File: src/rtl/axi_read_arbiter_pkg.sv
// Shared AXI constants, owner IDs and FSM state encoding for the read-channel arbiter.
// Imported by the arbiter top and its round-robin sub-module.
package axi_read_arbiter_pkg;

   localparam logic [1:0] AXI_BURST_INCR  = 2'b01;
   localparam logic [1:0] AXI_RESP_OKAY   = 2'b00;
   localparam logic [1:0] AXI_RESP_EXOKAY = 2'b01;
   localparam logic [1:0] AXI_RESP_SLVERR = 2'b10;
   localparam logic [1:0] AXI_RESP_DECERR = 2'b11;

   // The owner value doubles as the ARID/RID tag on the bus.
   typedef enum logic {
      OWNER_I = 1'b0,
      OWNER_D = 1'b1
   } owner_e;

   typedef enum logic [1:0] {
      ST_IDLE = 2'd0,
      ST_ADDR = 2'd1,
      ST_DATA = 2'd2
   } state_e;

   function automatic owner_e other_owner(input owner_e o);
      return (o == OWNER_I) ? OWNER_D : OWNER_I;
   endfunction

endpackage

File: src/rtl/rr_arbiter2.sv
// Two-way round-robin pick between port I and port D.
// The pointer moves to the side opposite the owner once that owner's burst completes.
module rr_arbiter2
   import axi_read_arbiter_pkg::*;
(
   input  logic   clk,
   input  logic   rst,
   input  logic   i_req,
   input  logic   d_req,
   input  logic   update,
   input  owner_e last_owner,
   output logic   valid,
   output owner_e winner
);

   owner_e rr_ptr;

   // NOTE: every output gets a default before the branches, so no latch is inferred.
   always_comb begin
      valid  = i_req | d_req;
      winner = rr_ptr;
      if (i_req && !d_req)
         winner = OWNER_I;
      else if (d_req && !i_req)
         winner = OWNER_D;
   end

   // NOTE: sequential state uses non-blocking assignments only, so all flops update together.
   always_ff @(posedge clk or negedge rst) begin
      if (!rst)
         rr_ptr <= OWNER_I;
      else if (update)
         rr_ptr <= other_owner(last_owner);
   end

endmodule

File: src/rtl/axi_read_arbiter.sv
// Shares one AXI3 read channel between the I-cache and D-cache refill controllers:
// one outstanding burst, round-robin grant, ARID tagging, and zero-cycle R steering with flush drop.
module axi_read_arbiter
   import axi_read_arbiter_pkg::*;
#(
   parameter int ADDR_W = 32,
   parameter int DATA_W = 32,
   parameter int LEN_W  = 4
) (
   input  logic              clk,
   input  logic              rst,
   input  logic              flush,
   input  logic              i_req,
   input  logic [ADDR_W-1:0] i_addr,
   input  logic [LEN_W-1:0]  i_len,
   output logic              i_gnt,
   output logic [DATA_W-1:0] i_rdata,
   output logic              i_rvalid,
   output logic              i_rlast,
   input  logic              d_req,
   input  logic [ADDR_W-1:0] d_addr,
   input  logic [LEN_W-1:0]  d_len,
   output logic              d_gnt,
   output logic [DATA_W-1:0] d_rdata,
   output logic              d_rvalid,
   output logic              d_rlast,
   output logic              err,
   output logic [ADDR_W-1:0] ARADDR,
   output logic [LEN_W-1:0]  ARLEN,
   output logic [2:0]        ARSIZE,
   output logic [1:0]        ARBURST,
   output logic              ARID,
   output logic              ARVALID,
   input  logic              ARREADY,
   input  logic [DATA_W-1:0] RDATA,
   input  logic              RID,
   input  logic [1:0]        RRESP,
   input  logic              RLAST,
   input  logic              RVALID,
   output logic              RREADY
);

   state_e           state_q, state_d;
   owner_e           owner_q;
   logic [LEN_W-1:0] beat_cnt_q;
   logic             drop_q;

   logic   arb_valid;
   owner_e arb_winner;

   logic ar_fire, r_beat, burst_end, id_ok, at_len, resp_err;

   // An IF flush in IDLE hides the I request for that cycle only.
   rr_arbiter2 u_rr (
      .clk        (clk),
      .rst        (rst),
      .i_req      (i_req & ~flush),
      .d_req      (d_req),
      .update     (burst_end),
      .last_owner (owner_q),
      .valid      (arb_valid),
      .winner     (arb_winner)
   );

   assign ar_fire   = (state_q == ST_ADDR) & ARREADY;
   assign r_beat    = (state_q == ST_DATA) & RVALID;
   assign burst_end = r_beat & RLAST;
   assign id_ok     = (RID == owner_q);
   assign at_len    = (beat_cnt_q == ARLEN);
   assign resp_err  = (RRESP == AXI_RESP_SLVERR) | (RRESP == AXI_RESP_DECERR);

   always_comb begin
      state_d = state_q;
      case (state_q)
         ST_IDLE: if (arb_valid) state_d = ST_ADDR;
         ST_ADDR: if (ARREADY)   state_d = ST_DATA;
         ST_DATA: if (RVALID && RLAST) state_d = ST_IDLE;
         default: state_d = ST_IDLE;
      endcase
   end

   assign ARVALID = (state_q == ST_ADDR);
   assign RREADY  = (state_q == ST_DATA);
   assign ARID    = (owner_q == OWNER_D);
   assign ARSIZE  = 3'($clog2(DATA_W / 8));
   assign ARBURST = AXI_BURST_INCR;

   assign i_gnt = ar_fire & (owner_q == OWNER_I);
   assign d_gnt = ar_fire & (owner_q == OWNER_D);

   // Beats are steered straight through; a flushed I burst is drained silently.
   assign i_rvalid = r_beat & (owner_q == OWNER_I) & id_ok & ~drop_q;
   assign d_rvalid = r_beat & (owner_q == OWNER_D) & id_ok;
   assign i_rlast  = i_rvalid & RLAST;
   assign d_rlast  = d_rvalid & RLAST;
   assign i_rdata  = RDATA;
   assign d_rdata  = RDATA;

   assign err = r_beat & (~id_ok | (RLAST & ~at_len) | (at_len & ~RLAST) | resp_err);

   // NOTE: only control and AR fields carry reset; the datapath is pure wiring, so no storage is left unreset.
   always_ff @(posedge clk or negedge rst) begin
      if (!rst) begin
         state_q    <= ST_IDLE;
         owner_q    <= OWNER_I;
         ARADDR     <= '0;
         ARLEN      <= '0;
         beat_cnt_q <= '0;
         drop_q     <= 1'b0;
      end else begin
         state_q <= state_d;

         if (state_q == ST_IDLE && arb_valid) begin
            owner_q <= arb_winner;
            ARADDR  <= (arb_winner == OWNER_I) ? i_addr : d_addr;
            ARLEN   <= (arb_winner == OWNER_I) ? i_len  : d_len;
         end

         // Wrong-ID beats and overrun beats past ARLEN do not advance the count.
         if (ar_fire)
            beat_cnt_q <= '0;
         else if (r_beat && id_ok && !(at_len && !RLAST))
            beat_cnt_q <= beat_cnt_q + LEN_W'(1);

         if (state_d == ST_IDLE)
            drop_q <= 1'b0;
         else if (flush && state_q != ST_IDLE && owner_q == OWNER_I)
            drop_q <= 1'b1;
      end
   end

endmodule

File: config.mk
export PLATFORM = asap7
export DESIGN_NAME = axi_read_arbiter
export DESIGN_NICKNAME = d
export VERILOG_FILES = /design/src/rtl/axi_read_arbiter_pkg.sv /design/src/rtl/rr_arbiter2.sv /design/src/rtl/axi_read_arbiter.sv
export SDC_FILE = /design/constraint.sdc
export NUM_CORES = 1
export LEC_CHECK = 0
export ABC_CLOCK_PERIOD_IN_PS = 410
export BUFFER_PORTS_ARGS = -buffer_cell BUFx3_ASAP7_75t_R
export CORE_MARGIN = 0.75
export CORE_UTILIZATION = 40
export CORNER = TC
export DETAILED_ROUTE_END_ITERATION = 12
export GPL_TIMING_DRIVEN = 0
export PLACE_DENSITY_LB_ADDON = 0.15
export SETUP_SLACK_MARGIN = 5.0
export SLEW_MARGIN = 20
export SYNTH_ARGS = -nofsm -noshare
export SYNTH_HDL_FRONTEND = slang
export SYNTH_HIERARCHICAL = 1
export SYNTH_MINIMUM_KEEP_SIZE = 0
export SYNTH_SLANG_ARGS = --single-unit
File: constraint.sdc
# times in ps, capacitances in fF
create_clock -name clk -period 410 [get_ports clk]
set_clock_uncertainty 10 [all_clocks]
set_input_delay 82 -clock clk [delete_from_list [all_inputs] [get_ports clk]]
set_output_delay 82 -clock clk [all_outputs]
set_load 1 [all_outputs]
File: asap7_excerpts/config.mk
# Excerpt of asap7/config.mk
# A value set with ?= is a default, which the design's own settings replace.
export DONT_USE_CELLS          = *x1p*_ASAP7* *xp*_ASAP7*
export DONT_USE_CELLS          += SDF* ICG*
export IO_PLACER_H             ?= M4
export IO_PLACER_V             ?= M5
export MIN_ROUTING_LAYER       ?= M2
export MIN_CLK_ROUTING_LAYER   ?= M4
export MAX_ROUTING_LAYER       ?= M7
File: asap7_excerpts/tech.lef
# Excerpt of asap7/lef/asap7_tech_1x_201209.lef
LAYER M2
  TYPE ROUTING ;
  DIRECTION HORIZONTAL ;
  WIDTH 0.018 ;
  PITCH 0.045 0.036 ;
END M2
LAYER M3
  TYPE ROUTING ;
  DIRECTION VERTICAL ;
  PITCH 0.036 ;
  WIDTH 0.018 ;
END M3
LAYER M4
  TYPE ROUTING ;
  DIRECTION HORIZONTAL ;
  PITCH 0.048 ;
  WIDTH 0.024 ;
END M4
LAYER M5
  TYPE ROUTING ;
  DIRECTION VERTICAL ;
  PITCH 0.048 ;
  WIDTH 0.024 ;
END M5
LAYER M6
  TYPE ROUTING ;
  DIRECTION HORIZONTAL ;
  PITCH 0.064 ;
  WIDTH 0.032 ;
END M6
LAYER M7
  TYPE ROUTING ;
  DIRECTION VERTICAL ;
  PITCH 0.064 ;
  WIDTH 0.032 ;
  TYPE ROUTING ;
  DIRECTION VERTICAL ;
END M7
# Excerpt of asap7/lef/asap7sc7p5t_28_R_1x_220121a.lef
SITE asap7sc7p5t
  CLASS CORE ;
  SIZE 0.054 BY 0.270 ;
END asap7sc7p5t
File: asap7_excerpts/setRC.tcl
# Excerpt of asap7/setRC.tcl
# Resistance in kohm and capacitance in fF, per um of wire. Final timing uses extracted values instead.
set_layer_rc -layer M2 -resistance 4.62311E-02 -capacitance 1.84542E-01
set_layer_rc -layer M3 -resistance 3.63251E-02 -capacitance 1.53955E-01
set_layer_rc -layer M4 -resistance 2.03083E-02 -capacitance 1.89434E-01
set_layer_rc -layer M5 -resistance 1.93005E-02 -capacitance 1.71593E-01
set_layer_rc -layer M6 -resistance 1.18619E-02 -capacitance 1.76146E-01
set_layer_rc -layer M7 -resistance 1.25311E-02 -capacitance 1.47030E-01
set_wire_rc -signal -resistance 3.23151E-02 -capacitance 1.73323E-01
set_wire_rc -clock -resistance 5.13971E-02 -capacitance 1.44549E-01
File: asap7_excerpts/cells.lib
/* An excerpt, not the whole library; the values are those that the flow read. Cells: for some kinds
   of gate, the type with the most instances after synthesis (run 1). It also covers part of the
   worst setup path after layout (run 1). Delay tables are given for some arcs of that path, cut to
   the rows and columns near its slews and loads. Where several tables fit an arc's edges, the
   slowest sets its delay; tables that set no delay on this path are left out. The other tables are
   samples, cut to their first index points. All files have the units and conditions of the first.
   Everything else is left out. */
/* asap7/lib/NLDM/asap7sc7p5t_INVBUF_RVT_TT_nldm_220122.lib.gz */
library (asap7sc7p5t_INVBUF_RVT_TT_nldm_211120) {
  delay_model : table_lookup;
  capacitive_load_unit (1,ff);
  leakage_power_unit : "1pW";
  time_unit : "1ps";
  voltage_unit : "1V";
  nom_temperature : 25;
  nom_voltage : 0.7;
  operating_conditions (PVT_0P7V_25C) {
    process : 1;
    temperature : 25;
    voltage : 0.7;
  }
  lu_table_template (delay_template_7x7_x1) {
    variable_1 : input_net_transition;
    variable_2 : total_output_net_capacitance;
  }
  power_lut_template (power_template_7x7_x1) {
    variable_1 : input_transition_time;
    variable_2 : total_output_net_capacitance;
  }
  cell (BUFx2_ASAP7_75t_R) {
    area : 0.0729;
    leakage_power () {
      value : 136.426;
    }
    pin (Y) {
      direction : output;
      function : "A";
      max_capacitance : 92.16;
      internal_power () {
        related_pin : "A";
        rise_power (power_template_7x7_x1) {
          index_1 ("5, 10");
          index_2 ("1.44, 2.88, 5.76");
          values ( \
            "0.173793, 0.182104, 0.189609", \
            "0.170148, 0.177769, 0.186268" \
          );
        }
      }
    }
    pin (A) {
      direction : input;
      capacitance : 0.534279;
    }
  }
  cell (BUFx3_ASAP7_75t_R) {
    area : 0.08748;
    pin (Y) {
      direction : output;
      function : "A";
      max_capacitance : 92.16;
      timing () {
        related_pin : "A";
        timing_sense : positive_unate;
        timing_type : combinational;
        cell_fall (delay_template_7x7_x1) {
          index_1 ("5, 10");
          index_2 ("1.44, 2.88");
          values ( \
            "16.6395, 18.8667", \
            "18.3329, 20.5664" \
          );
        }
      }
    }
    pin (A) {
      direction : input;
      capacitance : 0.62959;
    }
  }
  cell (INVx1_ASAP7_75t_R) {
    area : 0.04374;
    leakage_power () {
      value : 51.1588;
    }
    pin (Y) {
      direction : output;
      function : "!A";
      max_capacitance : 46.08;
    }
    pin (A) {
      direction : input;
      capacitance : 0.619928;
    }
  }
}
/* asap7/lib/NLDM/asap7sc7p5t_OA_RVT_TT_nldm_211120.lib.gz */
library (asap7sc7p5t_OA_RVT_TT_nldm_211120) {
  lu_table_template (delay_template_7x7_x1) {
    variable_1 : input_net_transition;
    variable_2 : total_output_net_capacitance;
  }
  cell (OA211x2_ASAP7_75t_R) {
    area : 0.11664;
    leakage_power () {
      value : 158.446;
    }
    pin (Y) {
      direction : output;
      function : "(A1 * B * C) + (A2 * B * C)";
      max_capacitance : 92.16;
    }
    pin (A1) {
      direction : input;
      capacitance : 0.488092;
    }
    pin (A2) {
      direction : input;
      capacitance : 0.516908;
    }
    pin (B) {
      direction : input;
      capacitance : 0.393812;
    }
    pin (C) {
      direction : input;
      capacitance : 0.404454;
    }
  }
  cell (OA21x2_ASAP7_75t_R) {
    area : 0.10206;
    pin (Y) {
      direction : output;
      function : "(A1 * B) + (A2 * B)";
      max_capacitance : 92.16;
      timing () {
        related_pin : "A1";
        timing_sense : positive_unate;
        timing_type : combinational;
        cell_fall (delay_template_7x7_x1) {
          index_1 ("10, 20, 40");
          index_2 ("1.44, 2.88, 5.76");
          values ( \
            "25.1168, 28.5936, 34.3381", \
            "27.6404, 31.1131, 36.8611", \
            "32.2388, 35.7356, 41.5246" \
          );
        }
      }
    }
    pin (A1) {
      direction : input;
      capacitance : 0.554684;
    }
    pin (A2) {
      direction : input;
      capacitance : 0.584891;
    }
    pin (B) {
      direction : input;
      capacitance : 0.572654;
    }
  }
}
/* asap7/lib/NLDM/asap7sc7p5t_SEQ_RVT_TT_nldm_220123.lib */
library (asap7sc7p5t_SEQ_RVT_TT_nldm_220123) {
  lu_table_template (delay_template_7x7) {
    variable_1 : input_net_transition;
    variable_2 : total_output_net_capacitance;
  }
  power_lut_template (passive_power_template_7x1) {
    variable_1 : input_transition_time;
  }
  cell (DFFASRHQNx1_ASAP7_75t_R) {
    area : 0.37908;
    leakage_power () {
      value : 288.555;
    }
    pin (QN) {
      direction : output;
      function : "IQN";
      max_capacitance : 46.08;
      timing () {
        related_pin : "CLK";
        timing_sense : non_unate;
        timing_type : rising_edge;
        cell_fall (delay_template_7x7) {
          index_1 ("20, 40, 80");
          index_2 ("1.44, 2.88, 5.76, 11.52");
          values ( \
            "63.2169, 72.3062, 85.7377, 107.359", \
            "68.8819, 77.9739, 91.4094, 113.046", \
            "77.1001, 86.1947, 99.6339, 121.274" \
          );
        }
      }
    }
    pin (CLK) {
      direction : input;
      capacitance : 0.462899;
      internal_power () {
        when : "(!D * !RESETN * !SETN * !QN)";
        rise_power (passive_power_template_7x1) {
          index_1 ("5, 10");
          values ( \
            "0.267014, 0.264108" \
          );
        }
      }
    }
    pin (D) {
      direction : input;
      capacitance : 0.561679;
    }
    pin (RESETN) {
      direction : input;
      capacitance : 0.73979;
    }
    pin (SETN) {
      direction : input;
      capacitance : 1.07945;
    }
    ff (IQN,IQNN) {
      clear : "!SETN";
      clocked_on : "CLK";
      next_state : "!D";
      preset : "!RESETN";
    }
  }
}
/* asap7/lib/NLDM/asap7sc7p5t_SIMPLE_RVT_TT_nldm_211120.lib.gz */
library (asap7sc7p5t_SIMPLE_RVT_TT_nldm_211120) {
  lu_table_template (delay_template_7x7_x1) {
    variable_1 : input_net_transition;
    variable_2 : total_output_net_capacitance;
  }
  cell (AND4x1_ASAP7_75t_R) {
    area : 0.10206;
    pin (Y) {
      direction : output;
      function : "(A * B * C * D)";
      max_capacitance : 46.08;
      timing () {
        related_pin : "D";
        timing_sense : positive_unate;
        timing_type : combinational;
        cell_rise (delay_template_7x7_x1) {
          index_1 ("10, 20");
          index_2 ("0.72, 1.44");
          values ( \
            "30.4969, 34.6569", \
            "32.0554, 36.2086" \
          );
        }
      }
    }
    pin (A) {
      direction : input;
      capacitance : 0.59462;
    }
    pin (B) {
      direction : input;
      capacitance : 0.552521;
    }
    pin (C) {
      direction : input;
      capacitance : 0.549304;
    }
    pin (D) {
      direction : input;
      capacitance : 0.567779;
    }
  }
  cell (NAND2x1_ASAP7_75t_R) {
    area : 0.08748;
    leakage_power () {
      value : 91.2355;
    }
    pin (Y) {
      direction : output;
      function : "(!A) + (!B)";
      max_capacitance : 46.08;
    }
    pin (A) {
      direction : input;
      capacitance : 0.990183;
    }
    pin (B) {
      direction : input;
      capacitance : 0.990331;
    }
  }
  cell (XNOR2x2_ASAP7_75t_R) {
    area : 0.16038;
    pin (Y) {
      direction : output;
      function : "(A * B) + (!A * !B)";
      max_capacitance : 92.16;
      timing () {
        related_pin : "B";
        timing_sense : negative_unate;
        timing_type : combinational;
        when : "!A";
        cell_rise (delay_template_7x7_x1) {
          index_1 ("40, 80");
          index_2 ("1.44, 2.88, 5.76");
          values ( \
            "37.669, 40.9712, 46.978", \
            "44.5061, 47.8157, 53.7842" \
          );
        }
        cell_fall (delay_template_7x7_x1) {
          index_1 ("10, 20, 40");
          index_2 ("1.44, 2.88, 5.76");
          values ( \
            "35.6131, 39.2336, 45.1802", \
            "38.2382, 41.883, 47.8217", \
            "42.1618, 45.8018, 51.7357" \
          );
        }
      }
    }
    pin (A) {
      direction : input;
      capacitance : 0.972655;
    }
    pin (B) {
      direction : input;
      capacitance : 0.940348;
    }
  }
}
# [Word-level counts from Yosys, hierarchy flattened]
# Index checks and enable logic that the tools add are counted.
[classes] add_sub_neg=1 multipliers=0 div=0 n_lt_le_gt_ge=0 n_eq_ne=6 shifts=0 muxes=13 bitwise_logic=27 reduce_logical=18
[ops] op="$mux 32" count=1
[ops] op="$and 1x1->1" count=16
[ops] op="$mux 4" count=3
[ops] op="$logic_and 1x1->1" count=9
[ops] op="$eq 2x2->1 const B" count=3
[ops] op="$mux 2" count=3
[ops] op="$not 1->1" count=6
[ops] op="$pmux 2 s3" count=1
[ops] op="$reduce_bool 2->1" count=3
[ops] op="$mux 1" count=5
[ops] op="$or 1x1->1" count=5
[ops] op="$add 4x1->4 const B" count=1
[ops] op="$eq 4x4->1" count=1
[ops] op="$logic_not 1->1" count=4
[ops] op="$logic_not 2->1" count=2
[ops] op="$eq 2x1->1 const B" count=1
[ops] op="$eq 1x1->1" count=1
[totals] register_bits=45 latchBits=0 ram_bits=0 rom_bits=0 in_bits=115 out_inout_bits=115 word_cells=72 n_memories=0

# [Logic depth before layout (Yosys ltp)]
# Gate-level depths: netlist (run 1).
[depth] ltp_word=7 depth_mapped=9 depth_no_buf=7

# [Hierarchy]
# The synthesis (run 1) kept the hierarchy.
[by_module_without_submodules] module="axi_read_arbiter" instances=1 cells_each=380 area_per_inst_um2=44.936 seq_area_each_um2=16.680
[by_module_without_submodules] module="rr_arbiter2" instances=1 cells_each=8 area_per_inst_um2=0.962 seq_area_each_um2=0.379

# [Least setup slack after synthesis (run 1)]
# Ideal clock, no wire load.
[synth_path] path_kind="input to register" from="input flush" to="register ARADDR[0]" t_arrival_ps=272.7 required_ps=374.2 setup_slack_ps=101.5 stages=9 n_path_buf=2 path_cell_list="INVx1 AND2x2 INVx2 MAJx2 BUFx2 BUFx2 NAND2x1 OA211x2 AOI21x1"
[synth_between] elab_chain_cells=7 word_cells_on_any_way=10 classes_between="mux: 3; bitwise: 3; reduce/logical: 4"
[synth_rtl] item="start: declaration" line="axi_read_arbiter.sv:12" source="input logic flush,"
[synth_rtl] item="$not 1->1 *" line="axi_read_arbiter.sv:57" source=".i_req (i_req & ~flush),"
[synth_rtl] item="$and 1x1->1 *" line="axi_read_arbiter.sv:57"
[synth_rtl] item="$logic_not 1->1" line="rr_arbiter2.sv:24" source="else if (d_req && !i_req)"
[synth_rtl] item="$logic_and 1x1->1" line="rr_arbiter2.sv:24"
[synth_rtl] item="$mux 1" line="rr_arbiter2.sv:24"
[synth_rtl] item="$mux 1 *" line="rr_arbiter2.sv:22" source="if (i_req && !d_req)"
[synth_rtl] item="net arb_winner" line="axi_read_arbiter.sv:49" source="owner_e arb_winner;"
[synth_rtl] item="$mux 32 *" line="axi_read_arbiter.sv:115" source="ARADDR <= (arb_winner == OWNER_I) ? i_addr : d_addr;"
[synth_rtl] item="end signal: assignment" line="axi_read_arbiter.sv:115"
[synth_rtl] item="end: declaration" line="axi_read_arbiter.sv:28" source="output logic [ADDR_W-1:0] ARADDR,"
# Mark *: on every way through the listed nets, which the timed path passes. The rest lies on a longest branch.
# A chain may end at the register's enable or synchronous reset.

# [Final worst setup path (run 1)]
[layout_path] from="register beat_cnt_q[1]" to="output err"
[layout_between] elab_chain_cells=7 word_cells_on_any_way=8 classes_between="eq/ne: 1; bitwise: 7"
[layout_rtl] item="start: declaration" line="axi_read_arbiter.sv:45" source="logic [LEN_W-1:0] beat_cnt_q;"
[layout_rtl] item="start signal: assignment" line="axi_read_arbiter.sv:123" source="beat_cnt_q <= beat_cnt_q + LEN_W'(1);"
[layout_rtl] item="$eq 4x4->1 *" line="axi_read_arbiter.sv:69" source="assign at_len = (beat_cnt_q == ARLEN);"
[layout_rtl] item="$not 1->1" line="axi_read_arbiter.sv:99" source="assign err = r_beat & (~id_ok | (RLAST & ~at_len) | (at_len & ~RLAST) | resp_err);"
[layout_rtl] item="$and 1x1->1" line="axi_read_arbiter.sv:99"
[layout_rtl] item="$or 1x1->1" line="axi_read_arbiter.sv:99"
[layout_rtl] item="$or 1x1->1 * (2 in series)" line="axi_read_arbiter.sv:99"
[layout_rtl] item="$and 1x1->1 *" line="axi_read_arbiter.sv:99"
[layout_rtl] item="end: declaration" line="axi_read_arbiter.sv:27" source="output logic err,"
# Mark *: on every way between the ends. The rest lies on a longest branch, timed or not.

# [Cells and area after synthesis (run 1), for the excerpt's cell types]
[synth_cells_by_type] lib_cell="INVx1" count=85 total_area_um2=3.718
[synth_cells_by_type] lib_cell="BUFx2" count=84 total_area_um2=6.124
[synth_cells_by_type] lib_cell="DFFASRHQNx1" count=45 total_area_um2=17.059
[synth_cells_by_type] lib_cell="OA211x2" count=38 total_area_um2=4.432
[synth_cells_by_type] lib_cell="NAND2x1" count=37 total_area_um2=3.237
[synth_cells_by_type] lib_cell="XNOR2x2" count=5 total_area_um2=0.802
[synth_cells_by_type] lib_cell="AND4x1" count=3 total_area_um2=0.306
[synth_cells_by_type] lib_cell="OA21x2" count=3 total_area_um2=0.306
[synth_cells_by_type] lib_cell="BUFx3" count=1 total_area_um2=0.087
[synth_cells_by_type] lib_cell="other types (25)" count=87 total_area_um2=9.827
[synth_cells_by_type] lib_cell="total" count=388 total_area_um2=45.898

# [Slew, load and delay along the final worst setup path (run 1)]
# With extracted wires. A load is pins plus wire; the timer also models wire resistance, so a delay can differ from the table's value at that load.
[layout_launch] path_kind="register to output" launch_clk_at_ps=55.3
[layout_arcs] lib_cell="DFFASRHQNx1" pins="CLK -> QN" edges="rise -> fall" wire_delay_in_ps=0.0 in_slew_ps=22.4 load_cap_fF=5.36 cell_delay_ps=84.1
[layout_arcs] lib_cell="XNOR2x2" pins="B -> Y" edges="fall -> rise" wire_delay_in_ps=0.9 in_slew_ps=56.4 load_cap_fF=1.70 cell_delay_ps=41.0
[layout_arcs] lib_cell="AND4x1" pins="D -> Y" edges="rise -> rise" wire_delay_in_ps=0.1 in_slew_ps=14.8 load_cap_fF=1.04 cell_delay_ps=33.0
[layout_arcs] lib_cell="XNOR2x2" pins="B -> Y" edges="rise -> fall" wire_delay_in_ps=0.1 in_slew_ps=17.2 load_cap_fF=1.00 cell_delay_ps=36.4
[layout_arcs] lib_cell="OA21x2" pins="A1 -> Y" edges="fall -> fall" wire_delay_in_ps=0.1 in_slew_ps=10.3 load_cap_fF=0.65 cell_delay_ps=23.3
[layout_arcs] lib_cell="BUFx3" pins="A -> Y" edges="fall -> fall" wire_delay_in_ps=0.0 in_slew_ps=8.5 load_cap_fF=1.27 cell_delay_ps=17.5
[layout_path_end] t_arrival_ps=291.9 required_ps=318.0 setup_slack_ps=26.1

==> flow_summary.toml, run 1 <==
[synthesis]
ys_seq_elements = 45
yosysSeqAreaShare_pct = 37.17
synth_xor_area_share_pct = 3.875
ys_warn_count = 33
synthFlopType = "DFFASRHQNx1"
synth_top_area_cell = "DFFASRHQNx1"
async_reset_ff_share_pct = 100.0
synth_compound_gate_area_share_pct = 21.63
synth_top_area_share_pct = 37.17
synth.avg_cell_area_sq_um = 0.1183
synth.area.top_cells = "DFFASRHQNx1 37%, BUFx2 13%, OA211x2 9.7%, AOI21x1 9.1%, INVx1 8.1%"
yosys.area_share.simple_pct = 14.42
synth_comb_area_leader = "buffers and inverters"
yosysMostFrequentCell = "INVx1"
synthAdderAreaFrac_pct = 0.2859
syn_inst = 388
synth_cell_types = 34
synthTopCellsByCount = "85 x INVx1, 84 x BUFx2, 45 x DFFASRHQNx1, 38 x OA211x2, 37 x NAND2x1"
synth_area_sq_um = 45.90

[routing]
detail_route.iter0.violations = 49
drt-m2-wl_microns = 341
avgViaCountPerCell = 5.613
postRouteAntennaNets = 0
routed_wl_mm = 1.058
wl_m4_microns = 141
dr.pass1.iters = 3
drc_errors = 0
routed-wl-m3_microns = 470
wl_per_cell_microns = 1.490
top_layer = "M5"
vias = 3985

[setup_path]
rr_worst_depth = 7
critPathKind = "flip-flop to primary output"
cp_num_buf_inv = 1
worst-path-max-fanout = 5
crit_start = "beat_cnt_q[1]"
r2r-start = "u_rr/rr_ptr"
start_kind = "flip-flop"
worstPathCellList = "XNOR2x2 -> AND4x1 -> XNOR2x2 -> OA21x2 -> BUFx3"
r2r_slack_ps = 131
cp-end-kind = "primary output"
cp_common_cell = "XNOR2x2"
cpMaxStageDelayCell = "DFFASRHQNx1"
cp_top_family = "flip-flops"
arrival_ps = 292
crit_required_ps = 318
endpoint = "err"
reg2reg_to = "ARADDR[5]"
critPathMaxStageDelay_ps = 84
worst-path-stages = 5

[clocking]
cts_setup_buffers = 0
cts_hold_buf = 0
cts.clk_slew.worst_paths_ps = 25
ctsResizeCount = 0
cts_buffers = 5
cts.sinks = 45
clock_latency_ps = 56
htreeDepth = 2
cts-root-buf = "BUFx4"
clockBufferDepth = 2
cts_tree = "done"

[global_route]
grt_pass1_wl_mm = 1.727
grt_max_degree = 46
grt_util_all_layers_pct = 8.631
grt_pass1_vias = 4180
grt.overflow.total = 0

[placed_design]
dp_hpwl_microns = 920.9
placedInstanceArea_sq_um = 66.94
dp_cells = 704
routabilityCongestion = 0.5474
pre_cts_ws_ps = 61.07
io_buffers = 191

[timing]
slew_violations = 0
rsz0062_at_grt = "false"
setup_viol = 0
min_period_over_period_pct = 93.64
tns_ps = 0
slew_headroom_pct = 57.31
hold_ws_ps = 30.82
worst_slew_pin_slew_ps = 136.6
finalHoldViolations = 0
setup_ws_ps = 26.08
max_freq_ghz = 2.605
period_needed_ps = 383.9

[finish]
drive_gt1_share_pct = 55.85
fillers = 644
fin_nets = 748
final_util_pct = 60.09
fin_cells = 710
synthToLayoutAreaGrowth_pct = 47.39
finalInstanceArea_sq_um = 67.65
antenna_cells = 0

[pwr]
power_mw = 0.7915
ir_worst_vdd_v = 0.004197
p_per_area_mw_per_mm2 = 11700
p_leak_nw = 53.68

[floorplanning]
num_rows = 39
core-area_sq_um = 112.6
io_pins = 230
initial_core_util_pct = 40.77
die_area_sq_um = 149.1
die_y_microns = 12.21
die_x_microns = 12.21

[outcome]
status = "complete, no violations"

[worst_hold_path]
hold_path_class = "input port to asynchronous set/reset pin"

[flow_run]
maxCapViolCount = 0
layer usage:
metal  track usage, %  vias to the layer above
M1                  -                     1586
M2              16.18                     1944
M3              16.67                      328
M4              5.349                      127
M5              4.543                        0
M6                  0                        0
M7                  0                        -
logic make-up after synthesis:
logic type	count (synthesis)
buffers and inverters	173
DFF	45
AOI/OAI and AO/OA	85
adders and majority gates	1
xor gates and xnor gates	11
other	3
and+or+nand+nor	70
worst min-delay path by stage:
stage	from	end	slack (ps)	cells after the start
after CTS	rst	ARADDR[19]	34	1
after detailed placement	ARADDR[5]	ARADDR[5]	48	1
after floorplan	ARADDR[23]	ARADDR[23]	46	1
after global routing	rst	ARADDR[18]	36	1
final	rst	ARADDR[19]	31	1
after global placement	ARADDR[5]	ARADDR[5]	48	1
sequential cells by signal, indices dropped and copies added, names as in the netlist:
name,flops
u_rr/rr_ptr,1
ARLEN,4
beat_cnt_q,4
ARADDR,32
ARID,1
drop_q,1
state_q,2
power breakdown:
group          switching (mW)  leakage [nW]  internal [mW]
Sequential             0.0545          8.16          0.223
Clock                  0.0377         0.904         0.0324
Combinational           0.200          44.6          0.244
placed cells by master (no fill, tap or decap), drive strengths merged, types with 2 or more instances in the layout:
cell type	n
OR4	2
XOR2	5
AO21	4
TIELO	3
AND3	8
INV	86
DFFASRHQN	45
AND5	2
NAND2	38
AND2	8
OAI21	2
OR2	3
TIEHI	47
OA21	3
XNOR2	6
BUF	284
AOI21	36
OA211	38
OR5	3
OR3	2
AND4	3
area by class of cell:
type	instances	area (sq um)	area share, %
Buffer	87	6.474	9.569
Inverter	86	3.776	5.582
Sequential cell	45	17.06	25.22
Clock buffer	6	0.7144	1.056
Timing Repair Buffer	191	16.71	24.70
Tie cell	50	2.187	3.233
Multi-Input combinational cell	167	18.46	27.28
Tap cell	78	2.274	3.362
No activity file was read; power rests on OpenSTA's default activity.
==> run 2: changes to the inputs <==
==> constraint.sdc (replaced) <==
# times in ps, capacitances in fF
create_clock -name clk -period 410 [get_ports clk]
set_clock_uncertainty 10 [all_clocks]
set_input_delay 20.5 -clock clk [delete_from_list [all_inputs] [get_ports clk]]
set_output_delay 20.5 -clock clk [all_outputs]
set_load 1 [all_outputs]
==> run 2 against run 1 <==
  * Non-clock buffer count grew 78
  * First-iteration DRC count rose by 12%
  * Total power increased by 5.6%
  * Combinational power up 9.7%
  * Sequential cell count unchanged
  * Via count is 11% higher
  * Clock-buffer cell count did not move
  * Die area did not move
  * Critical path depth stayed put
  * Largest cell class unchanged
  * Largest power group unchanged
==> flow_summary.toml, run 2 (synthesis results as in run 1) <==
[outcome]
status = "complete, no violations"

[routing]
wl_m4_microns = 157
drt-m2-wl_microns = 337
routed_wl_mm = 1.136
routed-wl-m3_microns = 539
detail_route.iter0.violations = 55
postRouteAntennaNets = 0
wl_per_cell_microns = 1.442
dr.pass1.iters = 3
avgViaCountPerCell = 5.589
drc_errors = 0
vias = 4404
top_layer = "M5"

[timing]
tns_ps = 0
slew_headroom_pct = 37.58
min_period_over_period_pct = 78.75
rsz0062_at_grt = "false"
max_freq_ghz = 3.097
setup_ws_ps = 87.13
period_needed_ps = 322.9
slew_violations = 0
setup_viol = 0
finalHoldViolations = 0
worst_slew_pin_slew_ps = 199.7

[finish]
largest_reg_flops = 32
fin_cells = 788
antenna_cells = 0
seq_area_sq_um = 17.06
fin_nets = 826
top_regs = "ARADDR x32, ARLEN x4, beat_cnt_q x4"
final_common_cell = "BUFx3"
largest-register = "ARADDR"
fillers = 623
synthToLayoutAreaGrowth_pct = 59.78
layout_common_cells = "192 x BUFx3, 162 x BUFx2, 85 x INVx1"
multi_input_area_sq_um = 18.46
finalInstanceArea_sq_um = 73.34
drive_gt1_share_pct = 60.70

[placed_design]
routabilityCongestion = 0.5474
placedInstanceArea_sq_um = 66.94
dp_cells = 704
io_buffers = 191
dp_hpwl_microns = 920.9
pre_cts_ws_ps = 122.6

[floorplanning]
die_area_sq_um = 149.1
die_x_microns = 12.21
num_rows = 39
core-area_sq_um = 112.6
die_y_microns = 12.21
io_pins = 230
initial_core_util_pct = 40.77

[setup_path]
r2r-start = "u_rr/rr_ptr"
critPathMaxStageDelay_ps = 84
cp-end-kind = "primary output"
cp_common_cell = "XNOR2x2"
worst-path-max-fanout = 5
crit_required_ps = 380
r2r_slack_ps = 110
start_kind = "flip-flop"
arrival_ps = 292
rr_worst_depth = 8
reg2reg_to = "ARADDR[5]"
critPathKind = "flip-flop to primary output"
worstPathCellList = "XNOR2x2 -> AND4x1 -> XNOR2x2 -> OA21x2 -> BUFx3"
cpMaxStageDelayCell = "DFFASRHQNx1"

[clocking]
cts-root-buf = "BUFx4"
cts_tree = "done"
cts_hold_buf = 77
cts.clk_slew.worst_paths_ps = 24
htreeDepth = 2
cts_buffers = 5
cts_setup_buffers = 0
clock_latency_ps = 56
cts.sinks = 45
clockBufferDepth = 2
ctsResizeCount = 0

[worst_hold_path]
hold_start = "d_addr[7]"
hold_path_class = "input port to flip-flop"
holdPathEnd = "ARADDR[7]"
whs_path_depth = 5

[pwr]
p_leak_nw = 60.04
p_per_area_mw_per_mm2 = 11400
ir_worst_vdd_v = 0.004267

[global_route]
grt_max_degree = 46
grt.overflow.total = 0
grt_util_all_layers_pct = 9.345
grt_pass1_vias = 4613
grt_pass1_wl_mm = 1.873

[flow_run]
maxCapViolCount = 0
[run 2: worst max path at each step]
stage	startpoint	endpoint	slack, ps	cells past startpoint
after floorplan	u_rr/rr_ptr	ARADDR[0]	151	7
after global placement	flush	ARADDR[30]	124	10
after detailed placement	flush	ARADDR[11]	123	10
after CTS	beat_cnt_q[1]	err	87	5
after global routing	beat_cnt_q[1]	err	80	5
final	beat_cnt_q[1]	err	87	5
[run 2: layout make-up]
| cell class | instances | area share (%) |
|---|---|---|
| plain buffers | 87 | 8.827 |
| clock buffers | 6 | 0.9742 |
| inverters | 86 | 5.149 |
| multi-input cells | 167 | 25.17 |
| flip-flops and latches | 45 | 23.26 |
| well taps | 78 | 3.101 |
| tie cells | 50 | 2.982 |
| repair buffers | 269 | 30.54 |
[run 2: routing by layer]
| metal | vias up | global-route usage [%] |
|---|---|---|
| M1 | 1742 | - |
| M2 | 2179 | 16.80 |
| M3 | 356 | 19.18 |
| M4 | 127 | 5.536 |
| M5 | 0 | 4.460 |
| M6 | 0 | 0 |
| M7 | - | 0 |
[run 2: worst max-delay path, delay by kind of cell, from the launching register on]
family                 cells  cell delay [ps]
XOR/XNOR                   2               77
flip-flops                 1               84
AO/OA/AOI/OAI              1               23
AND/OR/NAND/NOR            1               33
buffers and inverters      1               18
[run 2: where the power goes]
group | internal [mW] | leakage, nW | switching (mW) | total [mW]
combinational | 0.275 | 51.0 | 0.212 | 0.487
sequential | 0.223 | 8.16 | 0.0548 | 0.278
clock | 0.0325 | 0.904 | 0.0382 | 0.0707
total | 0.531 | 60.0 | 0.305 | 0.836
[run 2: per-stage QoR]
| stage | util (%) | total power [mW] | hold slack (ps) |
|---|---|---|---|
| 2_1_floorplan | - | 0.5683 | -10.66 |
| 3_3_place_gp | 59.45 | 0.7243 | 36.48 |
| 3_5_place_dp | 59.45 | 0.7304 | 36.85 |
| 4_1_cts | 65.07 | 0.8386 | 0.3569 |
| 5_1_grt | 65.14 | 0.8721 | 2.622 |
| 6_report | 65.14 | 0.8358 | 4.184 |
==> run 3: changes to the inputs <==
ABC_CLOCK_PERIOD_IN_PS = 280   (was 410)
clock period = 280 ps   (was 410 ps; I/O delays follow)
==> run 3 against run 2 <==
  * The run now ends with setup timing unresolved
  * Via count increased by 9.0%
  * Non-clock buffer count up 67
  * Die area did not move
  * First-iteration DRC count is 16% higher
  * Sequential cell count unchanged
  * Clock power up 47%
  * Critical endpoint unchanged
==> flow_summary.toml, run 3 (synthesis results as in run 1) <==
[outcome]
status = "complete, but fails checks"
violations = "setup timing"

[setup_path]
start_kind = "flip-flop"
worst-path-max-fanout = 2
critPathKind = "flip-flop to primary output"
cp-end-kind = "primary output"
crit_required_ps = 256
arrival_ps = 278

[finish]
largest-register = "ARADDR"
fillers = 565
fin_nets = 893
top_regs = "ARADDR x32, ARLEN x4, beat_cnt_q x4"
fin_cells = 855
finalInstanceArea_sq_um = 78.95
final_common_cell = "BUFx3"
drive_gt1_share_pct = 64.48
layout_common_cells = "210 x BUFx3, 207 x BUFx2, 83 x INVx1"
largest_reg_flops = 32
antenna_cells = 0
final_util_pct = 70.12
synthToLayoutAreaGrowth_pct = 72.01

[routing]
drt-m2-wl_microns = 397
vias = 4799
avgViaCountPerCell = 5.613
postRouteAntennaNets = 0
routed_wl_mm = 1.312
wl_per_cell_microns = 1.535
detail_route.iter0.violations = 64
routed-wl-m3_microns = 634
wl_m4_microns = 171
drc_errors = 0
dr.pass1.iters = 4

[timing]
slew_violations = 0
setup_ws_ps = -22.34
min_period_over_period_pct = 108.0
slew_headroom_pct = 38.84
rsz0062_at_grt = "true"
hold_ws_ps = 0.8606
setup_viol = 1
finalHoldViolations = 0
max_freq_ghz = 3.308
period_needed_ps = 302.3
tns_ps = -22.34
worst_slew_pin_slew_ps = 195.7

[placed_design]
pre_cts_ws_ps = -1.111
routabilityCongestion = 0.5474
placedInstanceArea_sq_um = 66.94
dp_cells = 704
io_buffers = 191
dp_hpwl_microns = 920.9

[clocking]
cts.sinks = 45
clockBufferDepth = 2
clock_latency_ps = 56
cts-root-buf = "BUFx4"
cts_buffers = 5
cts_tree = "done"
htreeDepth = 2
cts.clk_slew.worst_paths_ps = 24

[global_route]
grt.overflow.total = 0
grt_util_all_layers_pct = 10.67
grt_pass1_wl_mm = 2.115
grt_pass1_vias = 4991
grt_max_degree = 46

[pwr]
seq_power_share_pct = 31.6
p_leak_nw = 65.68
combPwrFrac_pct = 60.2
clkPwrFrac_pct = 8.3
power.internal_mw = 0.7981
switchingPower_mw = 0.4599
switching_share_pct = 36.56
p_per_area_mw_per_mm2 = 15940
power_mw = 1.258
ir_worst_vdd_v = 0.006962

[floorplanning]
num_rows = 39
die_x_microns = 12.21
die_area_sq_um = 149.1
die_y_microns = 12.21
core-area_sq_um = 112.6
initial_core_util_pct = 40.77
io_pins = 230

[worst_hold_path]
hold_path_class = "input port to flip-flop"

[flow_run]
maxCapViolCount = 0
[run 3: critical path, stage by stage, from the launching register on]
cell	delay (ps)
DFFASRHQNx1	62
BUFx6f	22
XNOR2x2	29
AND4x1	31
XNOR2x2	37
OA21x2	23
BUFx3	18
[run 3: layer usage]
layer / GRT usage (%) / share of wire, %
M2: 20.02 / 30
M3: 22.18 / 48
M4: 5.590 / 13
M5: 4.571 / 8.3
M6: 0 / 0
M7: 0 / 0
[run 3: timing repair]
action                                 CTS  global route
setup buffers                           12             3
pin swaps                                3             5
endpoints found under the hold margin   85             9
resized for setup                       10            10
setup endpoints to repair               26            41
hold buffers                           120            11
[run 3: layout make-up]
type,instances,area (sq um),area share (%)
Multi-Input combinational cell,167,18.63,23.60
Tap cell,78,2.274,2.881
Sequential cell,45,17.06,21.61
Buffer,86,6.648,8.421
Timing Repair Buffer,337,27.60,34.96
Tie cell,50,2.187,2.770
Inverter,86,3.835,4.857
Clock buffer,6,0.7144,0.9049
[run 3: power by group through the flow]
stage          logic (mW)  registers (mW)  clock network, mW
6_report            0.757           0.397              0.104
5_1_grt             0.794           0.404              0.111
4_1_cts             0.740           0.398              0.105
3_5_place_dp        0.656           0.414                  0
3_3_place_gp        0.649           0.412                  0
2_1_floorplan       0.430           0.402                  0
[run 3: final timing paths]
check,to,depth (start not counted),start,slack (ps)
max,err,6,beat_cnt_q[0],-22
min,ARADDR[30],5,d_addr[30],0.9
max reg2reg,ARLEN[2],7,state_q[1],14
min reg2reg,ARADDR[12],1,ARADDR[12],47
max in group asynchronous,ARLEN[2],3,rst,207
min in group asynchronous,ARADDR[19],3,rst,11
